[src/rtl/instruction_fetch_unit.sv]
// Fetch stage: program counter, IF/ID pipeline register, start/halt run control
// and a saturating count of delivered instructions.
//
// state  | meaning
// IDLE   | after reset; PC parked at RESET_PC, waiting for Start
// RUN    | fetching one word per edge, honouring redirect/flush/stall
// HALT   | halt word seen; PC frozen until Start restarts at RESET_PC
module instruction_fetch_unit #(
    parameter int                        ADDR_WIDTH  = 5,
    parameter int                        DATA_WIDTH  = 32,
    parameter logic [ADDR_WIDTH-1:0]     RESET_PC    = '0,
    parameter logic [DATA_WIDTH-1:0]     HALT_WORD   = 32'h0000000D,
    parameter int                        COUNT_WIDTH = 16
) (
    input  logic                   Clk,
    input  logic                   Reset,
    input  logic                   Start,
    input  logic                   Stall,
    input  logic                   Flush,
    input  logic                   Branch_Taken,
    input  logic [ADDR_WIDTH-1:0]  Branch_Target,
    input  logic                   Jump,
    input  logic [ADDR_WIDTH-1:0]  Jump_Target,
    input  logic [DATA_WIDTH-1:0]  Instruction,
    output logic [ADDR_WIDTH-1:0]  Instruction_Address,
    output logic [DATA_WIDTH-1:0]  IFID_Instruction,
    output logic [ADDR_WIDTH-1:0]  IFID_PC_Plus1,
    output logic                   IFID_Valid,
    output logic                   Running,
    output logic                   Halted,
    output logic [COUNT_WIDTH-1:0] Fetch_Count
);

    typedef enum logic [1:0] {S_IDLE, S_RUN, S_HALT} state_t;

    state_t                state;
    logic [ADDR_WIDTH-1:0] pc;
    logic [ADDR_WIDTH-1:0] pc_plus1;
    logic                  is_halt;

    // PC+1 wraps modulo 2^ADDR_WIDTH without any flag
    assign pc_plus1            = pc + {{(ADDR_WIDTH-1){1'b0}}, 1'b1};
    assign is_halt             = (Instruction == HALT_WORD);
    assign Instruction_Address = pc;

    always_ff @(posedge Clk or posedge Reset) begin
        if (Reset) begin
            state            <= S_IDLE;
            pc               <= RESET_PC;
            IFID_Instruction <= '0;
            IFID_PC_Plus1    <= '0;
            IFID_Valid       <= 1'b0;
            Running          <= 1'b0;
            Halted           <= 1'b0;
            Fetch_Count      <= '0;
        end else begin
            case (state)
                S_IDLE: begin
                    pc         <= RESET_PC;
                    IFID_Valid <= 1'b0;
                    if (Start) begin
                        state   <= S_RUN;
                        Running <= 1'b1;
                        Halted  <= 1'b0;
                    end
                end
                S_RUN: begin
                    if (Branch_Taken) begin
                        pc         <= Branch_Target;
                        IFID_Valid <= 1'b0;
                    end else if (Jump) begin
                        pc         <= Jump_Target;
                        IFID_Valid <= 1'b0;
                    end else if (Flush) begin
                        // Bubble the IF/ID slot but let the PC follow stall/halt/advance
                        IFID_Valid <= 1'b0;
                        if (!Stall) begin
                            if (is_halt) begin
                                state   <= S_HALT;
                                Running <= 1'b0;
                                Halted  <= 1'b1;
                            end else begin
                                pc <= pc_plus1;
                            end
                        end
                    end else if (Stall) begin
                        pc <= pc;
                    end else if (is_halt) begin
                        IFID_Valid <= 1'b0;
                        state      <= S_HALT;
                        Running    <= 1'b0;
                        Halted     <= 1'b1;
                    end else begin
                        IFID_Instruction <= Instruction;
                        IFID_PC_Plus1    <= pc_plus1;
                        IFID_Valid       <= 1'b1;
                        pc               <= pc_plus1;
                        if (Fetch_Count != {COUNT_WIDTH{1'b1}})
                            Fetch_Count <= Fetch_Count + 1'b1;
                    end
                end
                S_HALT: begin
                    IFID_Valid <= 1'b0;
                    if (Start) begin
                        pc      <= RESET_PC;
                        state   <= S_RUN;
                        Running <= 1'b1;
                        Halted  <= 1'b0;
                    end
                end
                default: begin
                    state      <= S_IDLE;
                    pc         <= RESET_PC;
                    IFID_Valid <= 1'b0;
                    Running    <= 1'b0;
                    Halted     <= 1'b0;
                end
            endcase
        end
    end

endmodule
[config.mk]
export PLATFORM = asap7
export DESIGN_NAME = instruction_fetch_unit
export DESIGN_NICKNAME = d
export VERILOG_FILES = /design/src/rtl/instruction_fetch_unit.sv
export SDC_FILE = /design/constraint.sdc
export NUM_CORES = 1
export LEC_CHECK = 0
export ABC_CLOCK_PERIOD_IN_PS = 270
export BUFFER_PORTS_ARGS = -buffer_cell BUFx3_ASAP7_75t_R
export CAP_MARGIN = 20
export CELL_PAD_IN_SITES_DETAIL_PLACEMENT = 1
export CELL_PAD_IN_SITES_GLOBAL_PLACEMENT = 2
export CORE_MARGIN = 2
export CORE_UTILIZATION = 34
export CORNER = BC
export CTS_CLUSTER_SIZE = 8
export DETAILED_ROUTE_END_ITERATION = 7
export PLACE_DENSITY = 0.79
export REMOVE_ABC_BUFFERS = 1
export SLEW_MARGIN = 40
export SYNTH_ARGS = -nofsm -noshare
export SYNTH_HDL_FRONTEND = slang
export SYNTH_SLANG_ARGS = --single-unit
[constraint.sdc]
# times in ps, capacitances in fF
create_clock -name Clk -period 270 [get_ports Clk]
set_clock_uncertainty 5 [all_clocks]
set_input_delay 13.5 -clock Clk [delete_from_list [all_inputs] [get_ports Clk]]
set_output_delay 13.5 -clock Clk [all_outputs]
set_load 0.5 [all_outputs]
==> results.md, run 1 <==
* Status: completed
* Switching share of total power at 27.5%
* Non-filler instance count after layout at about 700
* Post-cts sizing count at 0
* DPL Wire Length at 913 um
* Placement Cell Area at 59.8 um^2
* Leading post-synthesis cells by cell area: DFFASRHQNx1, OA21x2, NAND2x1, INVx1, XNOR2x2
* Setup Buffers After CTS at 0
* Busiest layer in global routing: M2
* Pleak at 37.9 nW
* Post-Synthesis Cell Area at 45.9 um^2
* Total of max-cap violations at 0
* Setup total negative slack at 0 ps
* Post-layout min period at 243 ps
* Period utilisation layout at 90.1%
* Cell internal pwr at 0.750 mW
* Net Sw Power at 0.285 mW
* Area share of the largest cell type after synthesis at 50.3%
* Final-report hold violation count at 0
* 1st-pass router iterations at 4
* Global-route wire length before repair at 2000 um
* Rows at 42
* Clock sink count at 61
* IO Count at 110
* Placer's final routability congestion estimate at roughly 0.54
* FFs w/ async S/R, synth at 100%
* Worst-case headroom to the max-slew limit at 60.1%
* Maximum level of the CTS H-tree at 3
* Die span in x at ~16 um
* Post-DR wirelength/cell at between 1.5 and 2 um
* Cell types with the highest counts after synthesis: INVx1, DFFASRHQNx1, NAND2x1, OA21x2, OR4x1
* Type of element capturing the critical path: register
* Vert. Die Dim at 15.6 um
* TritonCTS clock tree: built
* Crit-path max cell delay at 58 ps
* Cell with the most instances after synthesis: INVx1
* Iter 0 DRT Violations at 105
* Synth Area per Inst at 0.144 um^2
* Startpoint type of the worst setup path: register
* Post-Route Hold Slack at 2.28 ps
* Combinational cell fraction of total power at 33.5%
* Die area at 244 um^2
* Required @ worst endpoint at 297 ps
* Power density over cell area at 15,000 mW/mm^2
* Clock insertion delay at the later pin of the skew report at between 40 and 50 ps
* Flip-flop cell with the highest count after synthesis: DFFASRHQNx1
* Setup-violating endpoint count in the final report at 0
* Layout Area Growth over Synthesis at 50.5%
* Dominant delay contributor by cell family on the critical path: buffers and inverters
* Crit-path max FO at 38
* Final core occ at 52.8%
* Worst Setup Path Type: register to register
* Seq pwr share at between 30 and 40%
* Total of warnings raised by yosys at 1
* Cells after Synth at around 320
* Overall track demand over capacity in global routing at 6.31%
* Setup repair after global routing missed its margin: false
* Fraction of final layout cells sized beyond drive strength 1 at 50.2%
* CTS hold repair buffers at 100
* Worst min-delay path class: input pin to register
* Root buffer cell: BUFx4
* Effective utilization at floorplan at 35.1%
* Number of global-route vias before repair at 3,812
* IR drop worst, VDD at 3830 uV
* Congestion Overflow GR at 0
* M2 usage at 13.6%
* Clock Tree Buf Depth at 2
* Slowest-stage cell, CP: DFFASRHQNx1
* Total CTS buffers at 9
* Core outline area at 131 um^2
* Number of max-slew violations in the final report at 0
* Remaining antenna violation count after routing at 0
* Slack of the worst reg-to-reg path at 27 ps
* Port Buf Inserts at ~110
* Vias at ~3,900
* WP data arrival at 270 ps
* Total non-filler cell area in the finished layout at 69.2 um^2
* M4 Use GR at 3.21%
* Maximum clock frequency at between 4000 and 5000 MHz
* Number of distinct library cell variants in the gate-level netlist after synthesis at 28
* Avg Vias per Cell at 5.67
* Cell occurring most often along the worst timing path: BUFx6f
* Buf+Inv Stages, Crit Path at 3
* Worst slew pin tran at 128 ps
* M3 Usage GRT at 11.7%
* Antenna cells at 0
* Largest net degree at the start of global routing at 39
* Placed cell count at 567
* Cell accounting for the most synthesized area: DFFASRHQNx1
* Total of flip-flops plus latches after synthesis at 61
* Nets at 647
* Clock-pin slew of the registers on the worst-case setup and hold paths at 15 ps
* # DRC at 0
* Sequential area share after synthesis at 50.3%
* Cells along the critical path: OR4x1 > NOR3x1 > OAI21x1 > BUFx6f > BUFx6f > NAND2x1 > OA21x2 > BUFx2
* Clock share of power at 27.0%
* Total wirelength of the detailed-routed design at between 1000 and 1500 um
==> worst paths after layout <==
check | cells after the start | endpoint | startpoint
worst max-delay path | 8 | IFID_Instruction[7]$_DFFE_PP0P_ | Running$_DFFE_PP0P_
worst min-delay path | 4 | IFID_Instruction[30]$_DFFE_PP0P_ | Instruction[30]
worst max register to register | 8 | IFID_Instruction[7]$_DFFE_PP0P_ | Running$_DFFE_PP0P_
worst min register to register | 1 | Fetch_Count[15]$_DFFE_PP0P_ | Fetch_Count[15]$_DFFE_PP0P_
max in group asynchronous | 5 | Fetch_Count[13]$_DFFE_PP0P_ | Reset
min in group asynchronous | 4 | IFID_Instruction[14]$_DFFE_PP0P_ | Reset
==> cell families after synthesis <==
logic type             Yosys count  share of synthesized area (%)
other                            1                         0.0952
AND/OR/NAND/NOR                 93                           19.1
flip-flops                      61                           50.3
AO/OA/AOI/OAI                   65                           14.7
XOR/XNOR                        15                           5.27
buffers and inverters           84                           10.5
==> power by group through the flow <==
stage	logic [mW]	clock network, mW	registers [mW]
finish	0.347	0.279	0.409
CTS	0.349	0.284	0.409
global route	0.368	0.296	0.411
floorplan	0.165	0	0.412
global placement	0.298	0	0.414
detailed placement	0.299	0	0.415
==> cell type report <==
type | instances | area [um^2]
clock buffer | 14 | 1.76
fill | 958 | 61.9
inverter | 72 | 3.18
multi-input combinational | 173 | 17.9
sequential | 61 | 23.1
tap | 84 | 2.45
tie | 61 | 2.67
timing repair buffer | 220 | 18.0
==> registers in the layout, summed over array words and instances, names as in the netlist <==
| name | count |
|---|---|
| Fetch_Count | 16 |
| IFID_Valid | 1 |
| IFID_Instruction | 32 |
| Instruction_Address | 5 |
| IFID_PC_Plus1 | 5 |
| Running | 1 |
| Halted | 1 |
==> metrics by stage <==
stage          setup slack, ps  power (mW)
5_1_grt                   21.0        1.07
4_1_cts                   29.0        1.04
6_report                  26.6        1.03
3_3_place_gp              41.4       0.712
3_5_place_dp              39.9       0.714
2_1_floorplan             -125       0.577
==> worst min-delay path: cells and delay by family <==
kind            cells  cell delay (ps)
compound gates      1               16
buf+inv             3               35
==> cell usage in the layout, fill, tap and decap left out, drive strengths merged <==
master     instances
BUF              234
OA211              2
AO21              12
XOR2               1
OR3               16
NOR2               3
DFFASRHQN         61
XNOR2             14
TIEHI             61
AND2               6
AOI211             2
AND3               1
AO32               6
NAND2             40
OR2                2
OR4               18
OA21              40
INV               72
OAI21              3
NOR3               3
OR5                4
==> per-layer routing <==
layer | share of wire, % | routed length (um) | up-vias
M7 | 0 | 0 | -
M6 | 0 | 0 | 0
M5 | 4.6 | 58 | 0
M4 | 11 | 141 | 56
M3 | 45 | 565 | 214
M2 | 39 | 491 | 2099
M1 | - | - | 1518
Note: power is estimated with default switching activity, not from simulation.
==> run 2, diff against run 1 <==
==> constraint.sdc (replaced) <==
# times in ps, capacitances in fF
create_clock -name Clk -period 270 [get_ports Clk]
set_clock_uncertainty 5 [all_clocks]
set_input_delay 40.5 -clock Clk [delete_from_list [all_inputs] [get_ports Clk]]
set_output_delay 40.5 -clock Clk [all_outputs]
set_load 0.5 [all_outputs]
==> run 2 against run 1 <==
Combinational power decreased by 15%. Wire length fell by 8.4%. Highest routed layer unchanged. Critical path depth is 2 lower. Global-route usage is 0.42 points lower. Sequential power about the same. First-iteration DRC count shrank 65%. Clock power about the same. Utilization decreased by 5.6 points.
==> results.md, run 2 (synthesis results as in run 1) <==
* Maximum level of the CTS H-tree at 3
* Setup total negative slack at 0 ps
* Startpoint of the most critical hold path: Instruction[16]
* Clock insertion delay at the later pin of the skew report at 45 ps
* Worst Reg-to-Reg Cells at 6
* Pleak at roughly 33 nW
* Setup-violating endpoint count in the final report at 0
* Number of global-route vias before repair at 3,402
* Final-report hold violation count at 0
* Placement Cell Area at 60.0 um^2
* Startpoint type of the worst setup path: register
* Worst slew pin tran at 104 ps
* IR drop worst, VDD at 3850 uV
* Number of flip-flops under the largest register name at 32
* Power density over cell area at 15,900 mW/mm^2
* Clock-pin slew of the registers on the worst-case setup and hold paths at ~15 ps
* Launch point of the critical path: Fetch_Count[1]$_DFFE_PP0P_
* Port Buf Inserts at 109
* Slowest-stage cell, CP: DFFASRHQNx1
* Total wirelength of the detailed-routed design at 1150 um
* Setup Buffers After CTS at 0
* Total non-filler cell area in the finished layout at just over 60 um^2
* Fraction of final layout cells sized beyond drive strength 1 at 40.2%
* Congestion Overflow GR at 0
* Reg with most FFs: IFID_Instruction
* Worst-case headroom to the max-slew limit at 67.6%
* Antenna cells at 0
* Overall track demand over capacity in global routing at under 10%
* Clock sink count at 61
* Final core occ at 47.2%
* Cell internal pwr at roughly 0.7 mW
* Cell occurring most often along the worst timing path: OR4x1
* Cells along the critical path: OR4x1 > OR4x1 > NOR3x1 > BUFx3 > OR5x1 > XNOR2x2
* Clock Tree Buf Depth at 2
* Nets at 546
* Effective utilization at floorplan at 35.1%
* Post-layout min period at 234 ps
* Total of max-cap violations at 0
* Worst r2r src: Fetch_Count[1]$_DFFE_PP0P_
* Die area at between 200 and 250 um^2
* Die span in x at roughly 16 um
* CTS hold repair buffers at 1
* WP data arrival at 261 ps
* Leading cell type in the layout, fill and taps excluded: BUFx3
* DPL Wire Length at 936 um
* Largest net degree at the start of global routing at 33
* Vias at roughly 3,400
* Root buffer cell: BUFx4
* Rows at 42
* Total of fill cells in the finished design at 922
* Combinational cell fraction of total power at 30.0%
* Clock share of power at 28.5%
* Maximum clock frequency at approximately 4300 MHz
* Post-cts sizing count at 0
* Global-route wire length before repair at ~1800 um
* Highest-count cells in the layout ignoring fill and taps: BUFx3, INVx1, DFFASRHQNx1, TIEHIx1
* Top flop regs: IFID_Instruction: 32 flops, Fetch_Count: 16 flops
* Seq pwr share at roughly two fifths
* Placer's final routability congestion estimate at 0.530
* Worst min-delay path class: input pin to register
* Post-route total power at just under 1 mW
* Required @ worst endpoint at 297 ps
* Period utilisation layout at 86.7%
* Avg Vias per Cell at 5.79
* Capture point of the worst path: Fetch_Count[3]$_DFFE_PP0P_
* Type of element capturing the critical path: register
* # DRC at 0
* Iter 0 DRT Violations at 37
* Remaining antenna violation count after routing at 0
* Layout Area Growth over Synthesis at 34.7%
* Vert. Die Dim at 15.6 um
* Core outline area at between 100 and 150 um^2
* Status: completed
* Setup repair after global routing missed its margin: false
* Number of max-slew violations in the final report at 0
* Crit-path max cell delay at 50 ps
* Crit-path max FO at 9
* Slack of the worst reg-to-reg path at between 30 and 40 ps
* TritonCTS clock tree: built
* Net Sw Power at roughly 0.27 mW
* Total CTS buffers at 9
* Destination of the worst register-to-register timing path: Fetch_Count[3]$_DFFE_PP0P_
* Worst Setup Path Type: register to register
* IO Count at 110
* Switching share of total power at 27.3%
* 1st-pass router iterations at 3
* Post-DR wirelength/cell at 1.97 um
==> run 2: cell count changes in the layout (fill, tap and decap cells not counted) <==
cell    change
BUFx2     -104
BUFx3       +2
BUFx8       +2
BUFx12      -1
==> run 2: through the flow <==
stage | setup WS (ps) | hold slack (ps) | cells
2_1_floorplan | -152 | 32.8 | 367
3_3_place_gp | 26.8 | 34.4 | 569
3_5_place_dp | 25.6 | 36.1 | 569
4_1_cts | 36.1 | 1.77 | 584
5_1_grt | 29.5 | 0.378 | 584
6_report | 35.8 | 3.51 | 584
==> run 2: layout make-up <==
class                           count  area [um^2]  share of cell area (%)
Clock buffer                       14         1.81                    2.92
Inverter                           72         3.18                    5.14
Multi-Input combinational cell    173         17.9                    29.0
Sequential cell                    61         23.1                    37.4
Tap cell                           84         2.45                    3.96
Tie cell                           61         2.67                    4.31
Timing Repair Buffer              119         10.7                    17.3
==> run 2: routing by layer <==
| metal | up-vias | share of wire [%] | global-route usage [%] | wire [um] |
|---|---|---|---|---|
| M1 | 1316 | - | - | - |
| M2 | 1824 | 39 | 12.6 | 446 |
| M3 | 176 | 44 | 10.5 | 503 |
| M4 | 64 | 13 | 3.69 | 145 |
| M5 | 0 | 4.8 | 2.45 | 55 |
| M6 | 0 | 0 | 0 | 0 |
| M7 | - | 0 | 0 | 0 |
==> run 2: worst min path at each step <==
stage	slack, ps	depth (start not counted)	endpoint
4_1_cts	2	2	IFID_Instruction[5]$_DFFE_PP0P_
2_1_floorplan	33	1	Fetch_Count[15]$_DFFE_PP0P_
6_report	4	2	IFID_Instruction[16]$_DFFE_PP0P_
5_1_grt	0.4	2	IFID_Instruction[15]$_DFFE_PP0P_
3_5_place_dp	36	1	Fetch_Count[15]$_DFFE_PP0P_
3_3_place_gp	34	1	Fetch_Count[15]$_DFFE_PP0P_
==> run 2: power groups by stage <==
stage | combinational, mW | clock, mW | sequential [mW]
3_5_place_dp | 0.300 | 0 | 0.416
3_3_place_gp | 0.298 | 0 | 0.415
2_1_floorplan | 0.165 | 0 | 0.412
4_1_cts | 0.302 | 0.287 | 0.409
5_1_grt | 0.315 | 0.298 | 0.412
6_report | 0.296 | 0.281 | 0.408
==> run 2: worst max-delay path: cells and delay by family, from the launching register on <==
kind | cells | cell delay [ps]
xor gates and xnor gates | 1 | 21
buffers and inverters | 1 | 23
DFF | 1 | 50
and+or+nand+nor | 4 | 120
==> run 3, diff against run 2 <==
--- a/config.mk
+++ b/config.mk
@@ -5,17 +5,17 @@
 export SDC_FILE = /design/constraint.sdc
 export NUM_CORES = 1
 export LEC_CHECK = 0
-export ABC_CLOCK_PERIOD_IN_PS = 270
+export ABC_CLOCK_PERIOD_IN_PS = 210
 export BUFFER_PORTS_ARGS = -buffer_cell BUFx3_ASAP7_75t_R
 export CAP_MARGIN = 20
 export CELL_PAD_IN_SITES_DETAIL_PLACEMENT = 1
 export CELL_PAD_IN_SITES_GLOBAL_PLACEMENT = 2
 export CORE_MARGIN = 2
-export CORE_UTILIZATION = 34
+export CORE_UTILIZATION = 30
 export CORNER = BC
 export CTS_CLUSTER_SIZE = 8
 export DETAILED_ROUTE_END_ITERATION = 7
-export PLACE_DENSITY = 0.79
+export PLACE_DENSITY = 0.74
 export REMOVE_ABC_BUFFERS = 1
 export SLEW_MARGIN = 40
 export SYNTH_ARGS = -nofsm -noshare
==> constraint.sdc (replaced) <==
# times in ps, capacitances in fF
create_clock -name Clk -period 210 [get_ports Clk]
set_clock_uncertainty 5 [all_clocks]
set_input_delay 31.5 -clock Clk [delete_from_list [all_inputs] [get_ports Clk]]
set_output_delay 31.5 -clock Clk [all_outputs]
set_load 0.5 [all_outputs]
==> run 3 against run 2 <==
Wire length rose by 5.7%. Final cell count rose by 11%. Sequential cell count did not move. Worst setup slack got worse by 41 ps. Largest power group unchanged. Register-to-register slack got worse by 41 ps. Clock power rose by 26%. Global-route usage fell by 0.20 points. The run now ends with setup timing unresolved.
==> results.md, run 3 (synthesis results as in run 1) <==
* Period utilisation layout at 102%
* Setup repair after global routing missed its margin: true
* TritonCTS clock tree: built
* Overall track demand over capacity in global routing at 5.68%
* Worst-case headroom to the max-slew limit at 79.1%
* IR drop worst, VDD at a little over 4000 uV
* Rows at 45
* Largest net degree at the start of global routing at 29
* Placement Cell Area at 62.1 um^2
* Cells along the critical path: INVx2 > OR4x1 > NOR3x1 > OAI21x1 > BUFx6f > OR5x1 > XNOR2x2
* Setup slack after layout at -4.93 ps
* Clock insertion delay at the later pin of the skew report at roughly 46 ps
* Pleak at about 38 nW
* Clock Tree Buf Depth at 2
* Vias at 3,641
* Die span in x at 16.4 um
* Number of global-route vias before repair at 3,657
* Vert. Die Dim at about 16 um
* Core outline area at 150 um^2
* Placed cell count at 596
* Dominant delay contributor by cell family on the critical path: simple AND/OR/NAND/NOR gates
* Final-report hold violation count at 0
* Total of max-cap violations at 0
* Post-DR wirelength/cell at 1.88 um
* Crit-path max cell delay at 46 ps
* Slowest-stage cell, CP: DFFASRHQNx1
* Clock sink count at 61
* WP data arrival at 242 ps
* Crit-path max FO at 20
* Setup total negative slack at -7.89 ps
* Clock-pin slew of the registers on the worst-case setup and hold paths at approximately 14 ps
* Antenna cells at 0
* Worst min-delay path class: input pin to register
* Die area at 268 um^2
* DPL Wire Length at 965 um
* Port Buf Inserts at 109
* Type of element capturing the critical path: register
* Fraction of final layout cells sized beyond drive strength 1 at 46.3%
* # DRC at 0
* Required @ worst endpoint at 237 ps
* Root buffer cell: BUFx4
* Effective utilization at floorplan at 30.7%
* Startpoint type of the worst setup path: register
* Worst slew pin tran at 66.9 ps
* Remaining antenna violation count after routing at 0
* Non-filler instance count after layout at 647
* Layout Area Growth over Synthesis at 45.3%
* Total CTS buffers at 9
* IO Count at 110
* Total non-filler cell area in the finished layout at between 60 and 70 um^2
* Reg with most FFs: IFID_Instruction
* Setup-violating endpoint count in the final report at 3
* Post-route total power at 1.29 mW
* Top flop regs: IFID_Instruction: 32 flops, Fetch_Count: 16 flops
* Power density over cell area at 19,300 mW/mm^2
* Maximum clock frequency at 4650 MHz
* Avg Vias per Cell at 5.63
* Worst Setup Path Type: register to register
* Placer's final routability congestion estimate at 0.517
* Global-route wire length before repair at 1920 um
* Post-layout min period at 215 ps
* Buf+Inv Stages, Crit Path at 2
* Leading cell type in the layout, fill and taps excluded: BUFx3
* Iter 0 DRT Violations at 48
* Highest-count cells in the layout ignoring fill and taps: BUFx3, INVx1, DFFASRHQNx1, TIEHIx1
* Total wirelength of the detailed-routed design at 1220 um
* Status: finished, violations left
* Maximum level of the CTS H-tree at 3
* Number of max-slew violations in the final report at 0
* Congestion Overflow GR at 0
* Violations in the final reports: setup timing
* 1st-pass router iterations at 4
* Number of flip-flops under the largest register name at 32
* Nets at 601
-- run 3: cell count changes in the layout (fill, tap and decap cells not counted), sizes merged --
cell | previous run | this run
BUF | 133 | 190
-- run 3: final timing paths --
kind / slack, ps / to / depth (start not counted) / from
setup / recovery: -5 / Fetch_Count[3]$_DFFE_PP0P_ / 7 / Halted$_DFFE_PP0P_
hold / removal: 5 / Running$_DFFE_PP0P_ / 3 / Start
setup reg to reg: -5 / Fetch_Count[3]$_DFFE_PP0P_ / 7 / Halted$_DFFE_PP0P_
hold reg to reg: 36 / Fetch_Count[15]$_DFFE_PP0P_ / 1 / Fetch_Count[15]$_DFFE_PP0P_
max in group asynchronous: 130 / Fetch_Count[4]$_DFFE_PP0P_ / 5 / Reset
min in group asynchronous: 14 / IFID_PC_Plus1[0]$_DFFE_PP0P_ / 4 / Reset
-- run 3: through the flow --
stage / hold slack [ps] / utilization (%) / worst slack (ps)
2_1_floorplan: 28.8 / - / -203
3_3_place_gp: 34.6 / 41.5 / -20.3
3_5_place_dp: 34.9 / 41.5 / -21.1
4_1_cts: 0.873 / 44.3 / -1.10
5_1_grt: 1.46 / 44.6 / -8.72
6_report: 4.65 / 44.6 / -4.93
-- run 3: what timing repair did --
item / in CTS / in global routing
resized for setup: 0 / 4
hold buffers: 33 / 1
setup buffers: 1 / 0
hold endpoints to repair: 48 / 2
endpoints found under the setup margin: 8 / 22
pin swaps: 4 / 8
-- run 3: power breakdown --
part           total, mW  switching, mW  internal (mW)  leakage [nW]
logic              0.414          0.151          0.262          29.3
clock network      0.355          0.155          0.200          1.39
registers          0.521         0.0534          0.468          7.27
-- run 3: final cells by class --
| type | count | area (um^2) |
|---|---|---|
| Clock buffer | 16 | 1.79 |
| Fill cell | 1028 | 82.8 |
| Inverter | 72 | 3.18 |
| Multi-Input combinational cell | 173 | 18.0 |
| Sequential cell | 61 | 23.1 |
| Tap cell | 90 | 2.62 |
| Tie cell | 61 | 2.67 |
| Timing Repair Buffer | 174 | 15.3 |
-- run 3: worst register-to-register path, delay by kind of cell, from the launching register on --
kind / cells / stage delay, ps
AO/OA/AOI/OAI: 1 / 12
XOR/XNOR: 1 / 22
buffers and inverters: 2 / 26
flip-flops: 1 / 46
AND/OR/NAND/NOR: 3 / 91
-- run 3: layer usage --
layer  vias up  share of wire, %  wire length, um  global-route usage, %
M1        1428                 -                -                      -
M2        1959                38              463                   11.4
M3         190                45              547                   10.6
M4          64                11              138                   3.49
M5           0               5.5               67                   2.57
M6           0                 0                0                      0
M7           -                 0                0                      0
